[config.mk]
export PLATFORM = asap7
export DESIGN_NAME = branch_history_table_arbiter
export DESIGN_NICKNAME = d
export VERILOG_FILES = /design/src/rtl/mips_core_pkg.sv /design/src/rtl/bht_update_fifo.sv /design/src/rtl/branch_history_table_arbiter.sv
export SDC_FILE = /design/constraint.sdc
export NUM_CORES = 1
export LEC_CHECK = 0
export ABC_CLOCK_PERIOD_IN_PS = 1090
export BUFFER_PORTS_ARGS = -buffer_cell BUFx3_ASAP7_75t_R
export CAP_MARGIN = 20
export CORE_ASPECT_RATIO = 0.8
export CORE_MARGIN = 1
export CORE_UTILIZATION = 50
export CORNER = BC
export DETAILED_ROUTE_END_ITERATION = 7
export HOLD_SLACK_MARGIN = 5.0
export PLACE_DENSITY = 0.76
export SYNTH_ARGS = -nofsm -noshare
export SYNTH_HDL_FRONTEND = slang
export SYNTH_SLANG_ARGS = --single-unit
[constraint.sdc]
# times in ps, capacitances in fF
create_clock -name clk -period 1090 [get_ports clk]
set_input_delay 54.5 -clock clk [delete_from_list [all_inputs] [get_ports clk]]
set_output_delay 54.5 -clock clk [all_outputs]
set_load 5 [all_outputs]
[src/rtl/mips_core_pkg.sv]
// Shared core types for the branch history table arbiter.
// BranchOutcome is the core-wide branch outcome type; BhtState sequences
// the table between its reset sweep and normal service.
package mips_core_pkg;

    localparam int ADDR_WIDTH = 32;

    typedef enum logic {
        NOT_TAKEN = 1'b0,
        TAKEN     = 1'b1
    } BranchOutcome;

    typedef enum logic {
        INIT = 1'b0,
        RUN  = 1'b1
    } BhtState;

    // Weakly-not-taken: every entry starts here after the sweep.
    localparam logic [1:0] BHT_CTR_INIT = 2'b01;

    // Saturating 2-bit counter step toward the resolved outcome.
    function automatic logic [1:0] bht_ctr_next(input logic [1:0] ctr,
                                                input BranchOutcome outcome);
        if (outcome == TAKEN) begin
            return (ctr == 2'b11) ? ctr : ctr + 2'b01;
        end
        return (ctr == 2'b00) ? ctr : ctr - 2'b01;
    endfunction

endpackage

[src/rtl/bht_update_fifo.sv]
// In-order feedback queue for the branch history table.
// With BHT_FWD_EN defined it also exposes its storage, per-slot valid bits
// and head pointer so the arbiter can forward pending outcomes.
module bht_update_fifo #(
    parameter int WIDTH = 7,
    parameter int DEPTH = 4
) (
    input  logic                         clk,
    input  logic                         rst_n,
    input  logic                         i_push,
    input  logic [WIDTH-1:0]             i_data,
    input  logic                         i_pop,
    output logic [WIDTH-1:0]             o_data,
    output logic                         o_full,
    output logic                         o_empty,
    output logic [$clog2(DEPTH):0]       o_count
`ifdef BHT_FWD_EN
    ,
    output logic [DEPTH-1:0][WIDTH-1:0]  o_entries,
    output logic [DEPTH-1:0]             o_valid,
    output logic [$clog2(DEPTH)-1:0]     o_head
`endif
);

    localparam int PTR_W = $clog2(DEPTH);
    localparam int CNT_W = PTR_W + 1;

    logic [WIDTH-1:0] mem_q [DEPTH];
    logic [PTR_W-1:0] wr_ptr_q;
    logic [PTR_W-1:0] rd_ptr_q;
    logic [CNT_W-1:0] count_q;

    assign o_full  = (count_q == CNT_W'(DEPTH));
    assign o_empty = (count_q == '0);
    assign o_count = count_q;
    assign o_data  = mem_q[rd_ptr_q];

    // Pointers wrap naturally because DEPTH is a power of two.
    always_ff @(posedge clk or negedge rst_n) begin
        if (!rst_n) begin
            wr_ptr_q <= '0;
            rd_ptr_q <= '0;
            count_q  <= '0;
        end else begin
            if (i_push) wr_ptr_q <= wr_ptr_q + 1'b1;
            if (i_pop)  rd_ptr_q <= rd_ptr_q + 1'b1;
            case ({i_push, i_pop})
                2'b10:   count_q <= count_q + 1'b1;
                2'b01:   count_q <= count_q - 1'b1;
                default: count_q <= count_q;
            endcase
        end
    end

    // Entry storage.
    // NOTE: storage has no reset; the pointers and count alone define which slots hold data.
    always_ff @(posedge clk) begin
        if (i_push) mem_q[wr_ptr_q] <= i_data;
    end

`ifdef BHT_FWD_EN
    logic [DEPTH-1:0] valid_q;

    // Slot valid bits; a push into the slot being popped (full queue) keeps it valid.
    always_ff @(posedge clk or negedge rst_n) begin
        if (!rst_n) begin
            valid_q <= '0;
        end else begin
            if (i_pop)  valid_q[rd_ptr_q] <= 1'b0;
            if (i_push) valid_q[wr_ptr_q] <= 1'b1;
        end
    end

    // Flatten storage for the forwarding scan.
    always_comb begin
        for (int i = 0; i < DEPTH; i++) begin
            o_entries[i] = mem_q[i];
        end
    end

    assign o_valid = valid_q;
    assign o_head  = rd_ptr_q;
`endif

endmodule

[src/rtl/branch_history_table_arbiter.sv]
// Branch history table with one access per cycle shared between decode
// lookups and queued execute feedback. A reset sweep writes every counter
// to weakly-not-taken before lookups are served.
// Optional feature: define BHT_FWD_EN to forward pending queue outcomes
// to lookups of a matching index.
module branch_history_table_arbiter
    import mips_core_pkg::*;
#(
    parameter int INDEX_BITS     = 6,
    parameter int UPDATE_Q_DEPTH = 4
) (
    input  logic                          clk,
    input  logic                          rst_n,
    input  logic                          i_req_valid,
    input  logic [ADDR_WIDTH-1:0]         i_req_pc,
    output BranchOutcome                  o_req_prediction,
    output logic                          o_req_stall,
    input  logic                          i_fb_valid,
    input  logic [ADDR_WIDTH-1:0]         i_fb_pc,
    input  BranchOutcome                  i_fb_outcome,
    output logic                          o_fb_drop,
    output logic                          o_init_done,
    output logic [$clog2(UPDATE_Q_DEPTH):0] o_q_count
);

    localparam int ENTRIES = 1 << INDEX_BITS;
    localparam int Q_W     = INDEX_BITS + 1;

    BhtState               state_q;
    logic [INDEX_BITS-1:0] sweep_q;
    logic [1:0]            table_q [ENTRIES];

    logic [INDEX_BITS-1:0] req_idx;
    logic [INDEX_BITS-1:0] fb_idx;
    logic [INDEX_BITS-1:0] head_idx;
    logic [INDEX_BITS-1:0] access_idx;
    BranchOutcome          head_outcome;
    logic [Q_W-1:0]        q_head;
    logic                  q_full;
    logic                  q_empty;
    logic                  push;
    logic                  drain;
    logic [1:0]            rd_ctr;

    assign req_idx      = i_req_pc[INDEX_BITS+1:2];
    assign fb_idx       = i_fb_pc[INDEX_BITS+1:2];
    assign head_idx     = q_head[Q_W-1:1];
    assign head_outcome = BranchOutcome'(q_head[0]);
    assign o_init_done  = (state_q == RUN);

    wire unused_pc_bits = &{1'b0, i_req_pc[ADDR_WIDTH-1:INDEX_BITS+2], i_req_pc[1:0],
                            i_fb_pc[ADDR_WIDTH-1:INDEX_BITS+2], i_fb_pc[1:0]};

`ifdef BHT_FWD_EN
    logic [UPDATE_Q_DEPTH-1:0][Q_W-1:0]   q_entries;
    logic [UPDATE_Q_DEPTH-1:0]            q_valid;
    logic [$clog2(UPDATE_Q_DEPTH)-1:0]    q_head_ptr;
`endif

    bht_update_fifo #(
        .WIDTH (Q_W),
        .DEPTH (UPDATE_Q_DEPTH)
    ) u_fifo (
        .clk       (clk),
        .rst_n     (rst_n),
        .i_push    (push),
        .i_data    ({fb_idx, i_fb_outcome}),
        .i_pop     (drain),
        .o_data    (q_head),
        .o_full    (q_full),
        .o_empty   (q_empty),
        .o_count   (o_q_count)
`ifdef BHT_FWD_EN
        ,
        .o_entries (q_entries),
        .o_valid   (q_valid),
        .o_head    (q_head_ptr)
`endif
    );

    // Arbitrate the single table port: a full queue beats decode, decode beats an idle drain.
    // NOTE: every output of this block gets a default first so no path infers a latch.
    always_comb begin
        push        = 1'b0;
        drain       = 1'b0;
        o_req_stall = 1'b0;
        o_fb_drop   = 1'b0;
        if (state_q == INIT) begin
            o_req_stall = i_req_valid;
            o_fb_drop   = i_fb_valid;
        end else begin
            push = i_fb_valid;
            if (q_full) begin
                drain       = 1'b1;
                o_req_stall = i_req_valid;
            end else if (!i_req_valid && !q_empty) begin
                drain = 1'b1;
            end
        end
    end

    // Single read address: sweep slot, drain target, or lookup index.
    always_comb begin
        if (state_q == INIT) access_idx = sweep_q;
        else if (drain)      access_idx = head_idx;
        else                 access_idx = req_idx;
    end

    assign rd_ctr = table_q[access_idx];

    // Prediction from the counter MSB, optionally overridden by the youngest pending match.
    always_comb begin
        o_req_prediction = NOT_TAKEN;
        if (state_q == RUN && !drain) begin
            o_req_prediction = BranchOutcome'(rd_ctr[1]);
`ifdef BHT_FWD_EN
            for (int k = 0; k < UPDATE_Q_DEPTH; k++) begin
                if (q_valid[q_head_ptr + k[$clog2(UPDATE_Q_DEPTH)-1:0]] &&
                    q_entries[q_head_ptr + k[$clog2(UPDATE_Q_DEPTH)-1:0]][Q_W-1:1] == req_idx) begin
                    o_req_prediction =
                        BranchOutcome'(q_entries[q_head_ptr + k[$clog2(UPDATE_Q_DEPTH)-1:0]][0]);
                end
            end
`endif
        end
    end

    // Table write port: sweep initialisation or drained read-modify-write.
    always_ff @(posedge clk) begin
        if (state_q == INIT) begin
            table_q[sweep_q] <= BHT_CTR_INIT;
        end else if (drain) begin
            table_q[head_idx] <= bht_ctr_next(rd_ctr, head_outcome);
        end
    end

    // Sweep sequencer: walk every entry once, then serve.
    always_ff @(posedge clk or negedge rst_n) begin
        if (!rst_n) begin
            state_q <= INIT;
            sweep_q <= '0;
        end else if (state_q == INIT) begin
            sweep_q <= sweep_q + 1'b1;
            if (sweep_q == '1) state_q <= RUN;
        end
    end

endmodule
[asap7_excerpts/config.mk]
# Some lines of asap7/config.mk
# A value set with ?= is a default, which the design's own settings replace.
export DONT_USE_CELLS          = *x1p*_ASAP7* *xp*_ASAP7*
export DONT_USE_CELLS          += SDF* ICG*
export PLACE_DENSITY ?= 0.60
export MIN_ROUTING_LAYER       ?= M2
export MIN_CLK_ROUTING_LAYER   ?= M4
export MAX_ROUTING_LAYER       ?= M7
[asap7_excerpts/tech.lef]
# Some lines of asap7/lef/asap7_tech_1x_201209.lef
LAYER M2
  TYPE ROUTING ;
  DIRECTION HORIZONTAL ;
  WIDTH 0.018 ;
  PITCH 0.045 0.036 ;
END M2
LAYER M3
  TYPE ROUTING ;
  DIRECTION VERTICAL ;
  PITCH 0.036 ;
  WIDTH 0.018 ;
END M3
LAYER M4
  TYPE ROUTING ;
  DIRECTION HORIZONTAL ;
  PITCH 0.048 ;
  WIDTH 0.024 ;
END M4
LAYER M5
  TYPE ROUTING ;
  DIRECTION VERTICAL ;
  PITCH 0.048 ;
  WIDTH 0.024 ;
END M5
LAYER M6
  TYPE ROUTING ;
  DIRECTION HORIZONTAL ;
  PITCH 0.064 ;
  WIDTH 0.032 ;
END M6
LAYER M7
  TYPE ROUTING ;
  DIRECTION VERTICAL ;
  PITCH 0.064 ;
  WIDTH 0.032 ;
  TYPE ROUTING ;
  DIRECTION VERTICAL ;
END M7
# Some lines of asap7/lef/asap7sc7p5t_28_R_1x_220121a.lef
SITE asap7sc7p5t
  CLASS CORE ;
  SIZE 0.054 BY 0.270 ;
END asap7sc7p5t
[asap7_excerpts/setRC.tcl]
# Some lines of asap7/setRC.tcl
# Resistance in kohm and capacitance in fF, per um of wire. Final timing uses extracted values instead.
set_layer_rc -layer M2 -resistance 4.62311E-02 -capacitance 1.84542E-01
set_layer_rc -layer M3 -resistance 3.63251E-02 -capacitance 1.53955E-01
set_layer_rc -layer M4 -resistance 2.03083E-02 -capacitance 1.89434E-01
set_layer_rc -layer M5 -resistance 1.93005E-02 -capacitance 1.71593E-01
set_layer_rc -layer M6 -resistance 1.18619E-02 -capacitance 1.76146E-01
set_layer_rc -layer M7 -resistance 1.25311E-02 -capacitance 1.47030E-01
set_wire_rc -signal -resistance 3.23151E-02 -capacitance 1.73323E-01
set_wire_rc -clock -resistance 5.13971E-02 -capacitance 1.44549E-01
[asap7_excerpts/cells.lib]
/* Parts of the Liberty data used for synthesis and timing (excerpt, values as in the source).
   Cells: for some kinds of gate, the type with the most total area after synthesis of the first
   run. Some cells of the worst setup path after synthesis of the first run are included. Some of
   that path's arcs have their delay table, in full. Where several tables fit an arc's edges, the
   slowest sets its delay; tables that set no delay on this path are left out. All files have the
   units and conditions of the first. Everything else is left out. */
/* asap7/lib/NLDM/asap7sc7p5t_AO_RVT_FF_nldm_211120.lib.gz */
library (asap7sc7p5t_AO_RVT_FF_nldm_211120) {
  delay_model : table_lookup;
  capacitive_load_unit (1,ff);
  leakage_power_unit : "1pW";
  time_unit : "1ps";
  voltage_unit : "1V";
  nom_temperature : 0;
  nom_voltage : 0.77;
  operating_conditions (PVT_0P77V_0C) {
    process : 1;
    temperature : 0;
    voltage : 0.77;
  }
  lu_table_template (delay_template_7x7_x1) {
    variable_1 : input_net_transition;
    variable_2 : total_output_net_capacitance;
  }
  cell (AO21x1_ASAP7_75t_R) {
    area : 0.08748;
    leakage_power () {
      value : 82.0151;
    }
    pin (Y) {
      direction : output;
      function : "(A1 * A2) + (B)";
    }
    pin (A1) {
      direction : input;
      capacitance : 0.620008;
    }
    pin (A2) {
      direction : input;
      capacitance : 0.634173;
    }
    pin (B) {
      direction : input;
      capacitance : 0.634463;
    }
  }
  cell (AOI211x1_ASAP7_75t_R) {
    area : 0.17496;
    pin (Y) {
      direction : output;
      function : "(!A1 * !B * !C) + (!A2 * !B * !C)";
      timing () {
        related_pin : "A2";
        timing_sense : negative_unate;
        timing_type : combinational;
        cell_fall (delay_template_7x7_x1) {
          index_1 ("5, 10, 20, 40, 80, 160, 320");
          index_2 ("0.72, 1.44, 2.88, 5.76, 11.52, 23.04, 46.08");
          values ( \
            "11.5848, 14.623, 20.5179, 32.0951, 55.1416, 101.084, 192.863", \
            "12.9055, 16.0339, 21.8739, 33.5663, 56.4637, 102.451, 194.296", \
            "15.9487, 18.989, 24.9554, 36.5249, 59.4617, 105.434, 197.262", \
            "20.3911, 24.2984, 31.0471, 42.5583, 65.7453, 111.368, 203.131", \
            "26.3775, 31.3689, 39.9187, 54.432, 78.178, 124.305, 215.386", \
            "34.8888, 41.1086, 52.2104, 70.7175, 100.757, 149.335, 240.781", \
            "47.3526, 55.2242, 69.1501, 92.2718, 131.704, 193.328, 291.891" \
          );
        }
      }
    }
    pin (A1) {
      direction : input;
      capacitance : 0.91577;
    }
    pin (A2) {
      direction : input;
      capacitance : 0.997;
    }
    pin (B) {
      direction : input;
      capacitance : 0.975073;
    }
    pin (C) {
      direction : input;
      capacitance : 1.05968;
    }
  }
}
/* asap7/lib/NLDM/asap7sc7p5t_OA_RVT_FF_nldm_211120.lib.gz */
library (asap7sc7p5t_OA_RVT_FF_nldm_211120) {
  lu_table_template (delay_template_7x7_x1) {
    variable_1 : input_net_transition;
    variable_2 : total_output_net_capacitance;
  }
  cell (OA21x2_ASAP7_75t_R) {
    area : 0.10206;
    leakage_power () {
      value : 118.393;
    }
    pin (Y) {
      direction : output;
      function : "(A1 * B) + (A2 * B)";
    }
    pin (A1) {
      direction : input;
      capacitance : 0.618357;
    }
    pin (A2) {
      direction : input;
      capacitance : 0.64849;
    }
    pin (B) {
      direction : input;
      capacitance : 0.636321;
    }
  }
  cell (OAI21x1_ASAP7_75t_R) {
    area : 0.11664;
    pin (Y) {
      direction : output;
      function : "(!A1 * !A2) + (!B)";
      timing () {
        related_pin : "B";
        timing_sense : negative_unate;
        timing_type : combinational;
        when : "(!A1 * A2)";
        cell_rise (delay_template_7x7_x1) {
          index_1 ("5, 10, 20, 40, 80, 160, 320");
          index_2 ("0.72, 1.44, 2.88, 5.76, 11.52, 23.04, 46.08");
          values ( \
            "4.5153, 5.54415, 7.57303, 11.4357, 19.1459, 34.3898, 64.7947", \
            "5.77036, 7.0775, 9.24196, 13.1404, 20.8487, 36.113, 66.6582", \
            "7.50921, 9.28714, 12.1151, 16.6274, 24.3531, 39.5391, 69.91", \
            "9.86958, 12.2873, 16.1448, 22.1334, 31.2917, 46.626, 77.0045", \
            "13.2078, 16.3835, 21.5228, 29.6533, 41.9807, 60.5372, 91.1939", \
            "17.9193, 22.0923, 29.0096, 39.9201, 56.6237, 81.5074, 118.539", \
            "24.5461, 30.0234, 39.1347, 53.7712, 76.0547, 110.118, 159.793" \
          );
        }
      }
    }
    pin (A1) {
      direction : input;
      capacitance : 1.23921;
    }
    pin (A2) {
      direction : input;
      capacitance : 1.07892;
    }
    pin (B) {
      direction : input;
      capacitance : 1.37889;
    }
  }
}
/* asap7/lib/NLDM/asap7sc7p5t_SEQ_RVT_FF_nldm_220123.lib */
library (asap7sc7p5t_SEQ_RVT_FF_nldm_220123) {
  lu_table_template (delay_template_7x7) {
    variable_1 : input_net_transition;
    variable_2 : total_output_net_capacitance;
  }
  cell (DFFASRHQNx1_ASAP7_75t_R) {
    area : 0.37908;
    pin (QN) {
      direction : output;
      function : "IQN";
      timing () {
        related_pin : "CLK";
        timing_sense : non_unate;
        timing_type : rising_edge;
        cell_fall (delay_template_7x7) {
          index_1 ("5, 10, 20, 40, 80, 160, 320");
          index_2 ("0.72, 1.44, 2.88, 5.76, 11.52, 23.04, 46.08");
          values ( \
            "36.5224, 40.4407, 46.7566, 56.3899, 71.9257, 99.6584, 153.253", \
            "38.0546, 41.9779, 48.2945, 57.9249, 73.4601, 101.169, 154.744", \
            "40.8568, 44.7739, 51.0991, 60.73, 76.2625, 103.966, 157.508", \
            "45.0069, 48.9207, 55.2367, 64.8754, 80.4174, 108.155, 161.747", \
            "50.5199, 54.4289, 60.7485, 70.3828, 85.9414, 113.695, 167.257", \
            "57.7569, 61.6462, 67.9493, 77.5765, 93.1119, 120.851, 174.49", \
            "66.8251, 70.6945, 76.9778, 86.5942, 102.135, 129.85, 183.41" \
          );
        }
      }
    }
    pin (CLK) {
      direction : input;
      capacitance : 0.503152;
    }
    pin (D) {
      direction : input;
      capacitance : 0.623429;
    }
    pin (RESETN) {
      direction : input;
      capacitance : 0.802909;
    }
    pin (SETN) {
      direction : input;
      capacitance : 1.16446;
    }
    ff (IQN,IQNN) {
      clear : "!SETN";
      clocked_on : "CLK";
      next_state : "!D";
      preset : "!RESETN";
    }
  }
  cell (DFFHQNx1_ASAP7_75t_R) {
    area : 0.2916;
    leakage_power () {
      value : 150.698;
    }
    pin (QN) {
      direction : output;
      function : "IQN";
    }
    pin (CLK) {
      direction : input;
      capacitance : 0.52201;
    }
    pin (D) {
      direction : input;
      capacitance : 0.62135;
    }
    ff (IQN,IQNN) {
      clocked_on : "CLK";
      next_state : "!D";
    }
  }
}
# Cells and area after synthesis of the first run, for the excerpt's cell types
# synth_cell_usage
cell_type	count	area_um2
DFFHQNx1	156	45.490
OA21x2	137	13.982
AO21x1	143	12.510
DFFASRHQNx1	14	5.307
OAI21x1	45	5.249
AOI211x1	6	1.050
types not in the excerpt (31)	829	73.367
total	1330	156.954

# Worst setup path after synthesis of the first run, arc by arc
# Ideal clock, no wire load.
# synth_path_start
path_type	reg-to-reg
launch_clock_arrival_ps	0.0
# synth_path_arcs
cell_type	arc	edge_in_out	input_slew_ps	load_cap_fF	cell_delay_ps
DFFASRHQNx1	CLK -> QN	rise -> fall	0.0	4.50	50.6
NAND2x2	A -> Y	fall -> rise	34.5	5.37	22.5
AOI211x1	A2 -> Y	rise -> fall	26.7	6.90	43.1
OAI21x1	B -> Y	fall -> rise	71.7	6.65	29.9
BUFx3	A -> Y	rise -> rise	44.0	6.16	24.9
AND3x1	B -> Y	rise -> rise	16.3	0.60	18.5
OR4x1	C -> Y	rise -> rise	8.6	0.52	11.5
AND5x1	C -> Y	rise -> rise	6.7	0.45	27.6
AO22x1	A2 -> Y	rise -> rise	11.1	2.14	22.4
OA31x2	A2 -> Y	rise -> rise	17.0	1.33	22.6
BUFx3	A -> Y	rise -> rise	9.5	5.66	17.4
BUFx3	A -> Y	rise -> rise	14.5	5.78	18.9
AND5x1	D -> Y	rise -> rise	14.8	0.57	30.0
AO221x1	B1 -> Y	rise -> rise	11.5	0.62	18.4
# synth_path_end
arrival_time_ps	358.3
required_ps	1074.7
setup_slack_ps	716.4

==> results of run 1 <==
layout make-up:
cell class,count,area (µm²)
tap,116,3.38
sequential,170,50.8
clock buffer,25,5.77
timing repair buffer,39,3.27
multi-input combinational,922,91.7
fill,1517,148
inverter,115,5.03
clock inverter,7,0.700
tie,14,0.612
critical path, stage by stage, from the launching register on:
cell and delay (ps):
DFFASRHQNx1 86, INVx1 74, NAND2x1 16, OA21x2 69, NAND2x1 97, AOI211x1 35, OR3x1 29, AO31x2 19
OA211x2 89, AO211x2 97, AO221x1 45
synth_stat cells, types with 2 or more instances:
master	number	share of area
AND2x2	33	0.018
AND3x1	126	0.070
AND5x1	11	0.0082
AO211x2	2	0.0030
AO21x1	143	0.080
AO221x1	24	0.022
AO22x1	5	0.0042
AO33x2	9	0.0084
AOI211x1	6	0.0067
AOI21x1	59	0.044
AOI221x1	2	0.0026
AOI22x1	5	0.0046
BUFx2	96	0.045
BUFx3	24	0.013
BUFx6f	2	0.0019
DFFASRHQNx1	14	0.034
DFFHQNx1	156	0.29
INVx1	115	0.032
NAND2x1	97	0.054
NOR2x1	25	0.014
OA211x2	21	0.016
OA21x2	137	0.089
OAI21x1	45	0.033
OR2x2	12	0.0067
OR3x1	125	0.070
OR4x1	14	0.0091
OR5x1	2	0.0015
XNOR2x2	11	0.011
metrics by stage:
step	setup slack (ps)	power (mW)
after floorplan	716	0.239
after global placement	408	0.242
after detailed placement	405	0.242
after CTS	409	0.492
after global routing	375	0.500
final	386	0.492
power by group:
part           switching (mW)  internal [mW]
Combinational         0.00326        0.00301
Sequential           0.000186          0.229
Clock                   0.101          0.156
per-layer routing:
layer  vias to the layer above  GRT usage
M7                           -          0
M6                           0          0
M5                           7     0.0151
M4                          58     0.0285
M3                         853      0.216
M2                        6654      0.268
M1                        4556          -
cells in the final DEF, fill, tap and decap left out, drive strengths merged, types with 2 or more instances in the layout:
cell type	n
DFFHQN	156
AO21	143
OA21	137
AND3	127
OR3	125
INV	122
NAND2	98
BUF	64
AOI21	59
OAI21	45
AND2	33
NOR2	25
AO221	24
OA211	21
OR4	14
DFFASRHQN	14
TIEHI	14
OR2	12
AND5	11
XNOR2	11
AO33	9
AOI211	6
AOI22	5
AO22	5
OR5	2
AOI221	2
AO211	2
how the worst max path moves through the flow:
stage	endpoint	slack (ps)	depth (start not counted)
after floorplan	table_q[16][0]	716	13
after global placement	table_q[53][0]	408	10
after detailed placement	table_q[53][0]	405	10
after CTS	table_q[54][0]	409	10
after global routing	table_q[53][0]	375	10
final	table_q[30][0]	386	10
state kept, by name (all words and copies together) (netlist names):
signal,flops
o_init_done,1
sweep_q,6
table_q,128
u_fifo.mem_q,28
u_fifo.o_count,3
u_fifo.rd_ptr_q,2
u_fifo.wr_ptr_q,2
repair_timing:
action                                  in CTS  in global routing
hold endpoints to repair                    42                  1
endpoints found under the setup margin       0                  0
hold buffers                                 9                  1
cell families (layout without fill, tap and decap cells):
kind of cell | after synthesis | in the layout | share of synthesized area
AND/OR/NAND/NOR | 449 | 449 | 0.255
other | 1 | 14 | 0.000279
AO/OA/AOI/OAI | 462 | 462 | 0.318
XOR/XNOR | 11 | 11 | 0.0112
buffers and inverters | 237 | 186 | 0.0919
flip-flops | 170 | 170 | 0.324
==> summary.txt, run 1 <==
Placement
  • Final HPWL DP: slightly above 2000 µm
  • Post-DP Area: 154 µm²
  • Routability congestion estimate: slightly below 0.6
  • Placed Instances: between 1k and 1.5k
  • Port bufs: 23

STA
  • Hold_ws: between 10 and 15 ps
  • Crit share post-route: 0.645
  • Unrepaired setup endpoints after global routing: false
  • Final hold vios: 0
  • Max Freq: between 1000 and 1500 MHz
  • Slew margin rel.: 0.322
  • Fin crit period: roughly 700 ps
  • Setup TNS: 0 ps
  • Final setup fails: 0
  • Final clock skew: 5.75 ps
  • Worst-margin pin slew: 217 ps
  • Max Transition Viols Final: 0

Pwr
  • P_leak: around 110 nW
  • Worst vdd ir: between 1000 and 1500 µV
  • Pwr per Cell Area: 3050 nW/µm²

Floorplanning
  • DIE AREA: slightly below 400 µm²
  • I/O pins: 76
  • Die height: about 18 µm
  • Row count: 58
  • Die Wd: 21.8 µm
  • Area of the core: about 310 µm²
  • Starting density of the core: 0.507

Finish
  • Post-route insts no fill: 1408
  • Ant. Diodes: 0
  • Core Util, Final: 0.521
  • Fin nets: approximately 1.3k
  • Layout cell share with drive strength beyond 1: 0.233
  • Area Growth Syn to Fin: 2.74%
  • Post-route cell area: 161 µm²

GRT
  • Largest net degree at the start of global routing: 66
  • Grt total ovfl: 0
  • Total GRT Usage: 0.108
  • First-pass GRT wire length: 5440 µm
  • Number of global-route vias before repair: 10.6k

Logic synthesis
  • Post-synthesis sequential area ratio: 0.324
  • Syn Area/Cell: 0.118 µm²
  • Ys flop type: DFFHQNx1
  • YS warnings: 1
  • Mapped Area: 157 µm²
  • Asr flop ratio synth: 0.0824
  • Synth cell types: 37
  • Seq cells post-synth: between 150 and 200
  • Synth Instances: 1330

Clock network
  • # H-tree levels: 4
  • Resize count post-CTS: 0
  • CTS root buf: BUFx4
  • CTS buffer count: 17
  • CTS tree: built
  • Sink Count: 170
  • Post-CTS setup buffer count: 0
  • CTS Buffer Depth: 2
  • CTS clk-pin slew, worst paths: between 10 and 15 ps
  • Clock Latency Late Sink: 67 ps

Detailed routing
  • Iteration-0 DRC Markers: 300
  • M4 wire length: around 450 µm
  • # DRC: 0
  • Post-DRT Antenna Nets: 0
  • Via/cell ratio: approximately 8.6
  • Top routing layer used: M6
  • M3 routed WL: between 1500 and 2000 µm
  • Pre-antenna DRT Iters: 4
  • M2 WL: 1300 µm
  • WL/cell: 2.49 µm
  • Final wirelength: 3500 µm
  • Via count: around 12k

Critical path
  • Worst Setup Start Kind: flop
  • Worst setup path startpoint: o_init_done
  • Reg2reg path depth: 10
  • Worst EP required: 1152 ps
  • CP Data Arrival Time: roughly 770 ps
  • Reg2reg end: table_q[30][0]
  • WS Path Type: flop to flop
  • Flop2flop setup slack: around 390 ps
  • Worst Path Max Fanout: 65
  • R2R Path Start: o_init_done
  • Setup crit end kind: flop

Status
  • Status: finished clean

Job
  • Max-Cap Viols: 0

Worst hold path
  • HP Class: primary input to async pin
Note: power is estimated with default switching activity, not from simulation.
==> run 2: changes to the inputs <==
Settings changed: ABC_CLOCK_PERIOD_IN_PS 1090 to 720.
Clock period 1090 ps to 720 ps, I/O delays scaled along.
==> run 2 against run 1 <==
Global-route usage increased by 0.11 points. Hold slack got worse by 7.9 ps. Non-clock buffer count increased by 14. Sequential power increased by 52%. Cell area increased by 0.69%. Clock power increased by 43%. Combinational power increased by 67%. Largest cell class unchanged. Fmax increased by 12%. Register-to-register slack got worse by 290 ps.
==> summary.txt, run 2 (same netlist as run 1, synthesis figures left out) <==
Pwr
  • Pwr per Cell Area: 4460 nW/µm² (+46%)
  • P_leak: 114 nW (+0.61%)
  • Worst vdd ir: 2380 µV (+78%)

Critical path
  • Cell breakdown of the critical path: AOI211x1, OAI21x1, BUFx6f, NAND2x1, AOI211x1, OR3x1, AO31x2, OA211x2, AO211x2, AO221x1
  • Critical path's top delay family: compound AO/OA/AOI/OAI gates
  • CP peak stage delay: 89 ps (-8 ps)
  • CP Data Arrival Time: 688 ps (-78 ps)
  • Critical path's slowest cell: OAI21x1
  • WS Path Type: flop to flop
  • Worst EP required: 781 ps (-371 ps)
  • Setup crit end kind: flop
  • Most used cell, CP: AOI211x1
  • Worst Path Max Fanout: 64 (-1.5%)
  • Worst Setup Start Kind: flop
  • Crit path buffers/inverters: 1 (unchanged)

STA
  • Unrepaired setup endpoints after global routing: false
  • Setup TNS: 0 ps (unchanged)
  • Crit share post-route: 0.870 (+0.225)
  • Final clock skew: 5.27 ps (-0.484 ps)
  • Max Freq: 1600 MHz (+12%)
  • Final setup fails: 0 (unchanged)
  • Fin crit period: 627 ps (-76.8 ps)
  • Post-layout worst setup margin: 93.3 ps (-293 ps)
  • Worst-margin pin slew: 217 ps (-0.472 ps)
  • Max Transition Viols Final: 0 (unchanged)
  • Slew margin rel.: 0.323 (+0.00147)
  • Final hold vios: 0 (unchanged)

Finish
  • Commonest cells after routing, fill and taps aside: 156 x DFFHQNx1, 143 x AO21x1, 137 x OA21x2
  • Max reg flops: 128 (unchanged)
  • Ant. Diodes: 0 (unchanged)
  • Area Growth Syn to Fin: 3.45%
  • Most common cell after layout, fill and taps aside: DFFHQNx1
  • Layout cell share with drive strength beyond 1: 0.241 (+0.00822)
  • Biggest regs: table_q (128), u_fifo.mem_q (28), sweep_q (6)
  • Post-route cell area: 162 µm² (+0.69%)
  • Fin nets: 1362 (+1.0%)
  • Biggest register: table_q

GRT
  • M3 GRT Util: 0.221 (+0.00591)
  • Grt total ovfl: 0 (unchanged)
  • First-pass GRT wire length: 5500 µm (+1.1%)
  • GR Util M4: 0.0312 (+0.00267)
  • M2 usage: 0.262 (-0.00597)
  • Total GRT Usage: 0.109 (+0.00107)
  • Number of global-route vias before repair: 10.6k (+0.61%)
  • GR peak layer: M2
  • Largest net degree at the start of global routing: 65 (-1.5%)

Detailed routing
  • # DRC: 0 (unchanged)
  • Via/cell ratio: 8.66 (+0.54%)
  • M3 routed WL: 1720 µm (+0.94%)
  • WL/cell: 2.51 µm (+0.71%)
  • Pre-antenna DRT Iters: 4 (unchanged)
  • Post-DRT Antenna Nets: 0 (unchanged)
  • M2 WL: 1290 µm (-0.62%)
  • Iteration-0 DRC Markers: 294 (-2.0%)
  • M4 wire length: 502 µm (+11%)
  • Final wirelength: 3560 µm (+1.7%)
  • Via count: 12.3k (+1.5%)

Status
  • Status: finished clean

Placement
  • Port bufs: 23 (unchanged)
  • Final HPWL DP: 2160 µm (+4.7%)
  • Routability congestion estimate: 0.580 (-0.68%)
  • Pre-CTS WS: 107 ps (-298 ps)
  • Post-DP Area: 154 µm² (+0.27%)

Clock network
  • Sink Count: 170 (unchanged)
  • CTS clk-pin slew, worst paths: 14 ps (about the same)
  • CTS Buffer Depth: 2 (unchanged)
  • Post-CTS setup buffer count: 0 (unchanged)
  • CTS buffer count: 17 (unchanged)
  • # H-tree levels: 4 (unchanged)
  • CTS tree: built
  • CTS root buf: BUFx4
  • Clock Latency Late Sink: 66 ps (about the same)

Floorplanning
  • I/O pins: 76 (unchanged)
  • Die Wd: 21.8 µm (unchanged)
  • Starting density of the core: 0.507 (unchanged)
  • DIE AREA: 389 µm² (unchanged)
  • Row count: 58 (unchanged)
  • Die height: 17.8 µm (unchanged)
  • Area of the core: 310 µm² (unchanged)

Worst hold path
  • HP Class: primary input to async pin

Job
  • Max-Cap Viols: 0 (unchanged)
==> run 2: cell types whose count changed in the layout (fill, tap and decap cells not counted), sizes merged <==
cell,before,now
INV,122,124
BUF,64,74
CKINVDC,0,2
==> run 2: final timing paths <==
| check | start | endpoint | slack, ps | cells after the start |
|---|---|---|---|---|
| max in group asynchronous | rst_n | sweep_q[5] | 696 | 4 |
| min reg2reg | u_fifo.mem_q[1][5] | u_fifo.mem_q[1][5] | 45 | 2 |
| min | rst_n | u_fifo.wr_ptr_q[0] | 7 | 4 |
| max | o_init_done | table_q[24][0] | 93 | 10 |
| max reg2reg | o_init_done | table_q[24][0] | 93 | 10 |
| min in group clk | i_fb_pc[3] | u_fifo.mem_q[0][2] | 10 | 4 |
==> run 2: through the flow <==
stage / power, mW / hold slack [ps] / utilization / instances
after floorplan: 0.362 / 19.1 / - / 1343
after global placement: 0.367 / 40.0 / 0.499 / 1370
after detailed placement: 0.367 / 39.8 / 0.499 / 1370
after CTS: 0.725 / 5.53 / 0.525 / 1422
after global routing: 0.735 / 6.26 / 0.525 / 1422
final: 0.724 / 6.95 / 0.525 / 1422
==> run 2: final cells by class <==
cell class / instances / area (µm²)
clock buffers: 21 / 4.91
tie cells: 14 / 0.612
multi-input cells: 922 / 91.7
clock inverters: 11 / 1.53
flip-flops and latches: 170 / 50.8
inverters: 115 / 5.03
well taps: 116 / 3.38
repair buffers: 53 / 4.40
fillers: 1520 / 147
==> run 2: repair_timing <==
| action | in CTS | in global routing |
|---|---|---|
| gates resized for setup | 0 | 0 |
| hold buffers | 20 | 0 |
| endpoints found under the hold margin | 43 | 0 |
==> run 2: tightest hold or removal path, stage by stage <==
cell   delay (ps)
BUFx2          10
BUFx2          11
BUFx3          11
BUFx2          26
==> run 2: layer usage <==
metal | vias to the layer above | part of all wire
M7 | - | 0
M6 | 0 | 0.00056
M5 | 4 | 0.013
M4 | 68 | 0.14
M3 | 962 | 0.48
M2 | 6697 | 0.36
M1 | 4584 | -
==> run 2: power breakdown <==
part	switching (mW)	internal (mW)	leakage, nW
sequential	0.000286	0.346	23.5
clock	0.159	0.208	5.69
combinational	0.00521	0.00535	85.2
total	0.165	0.559	114
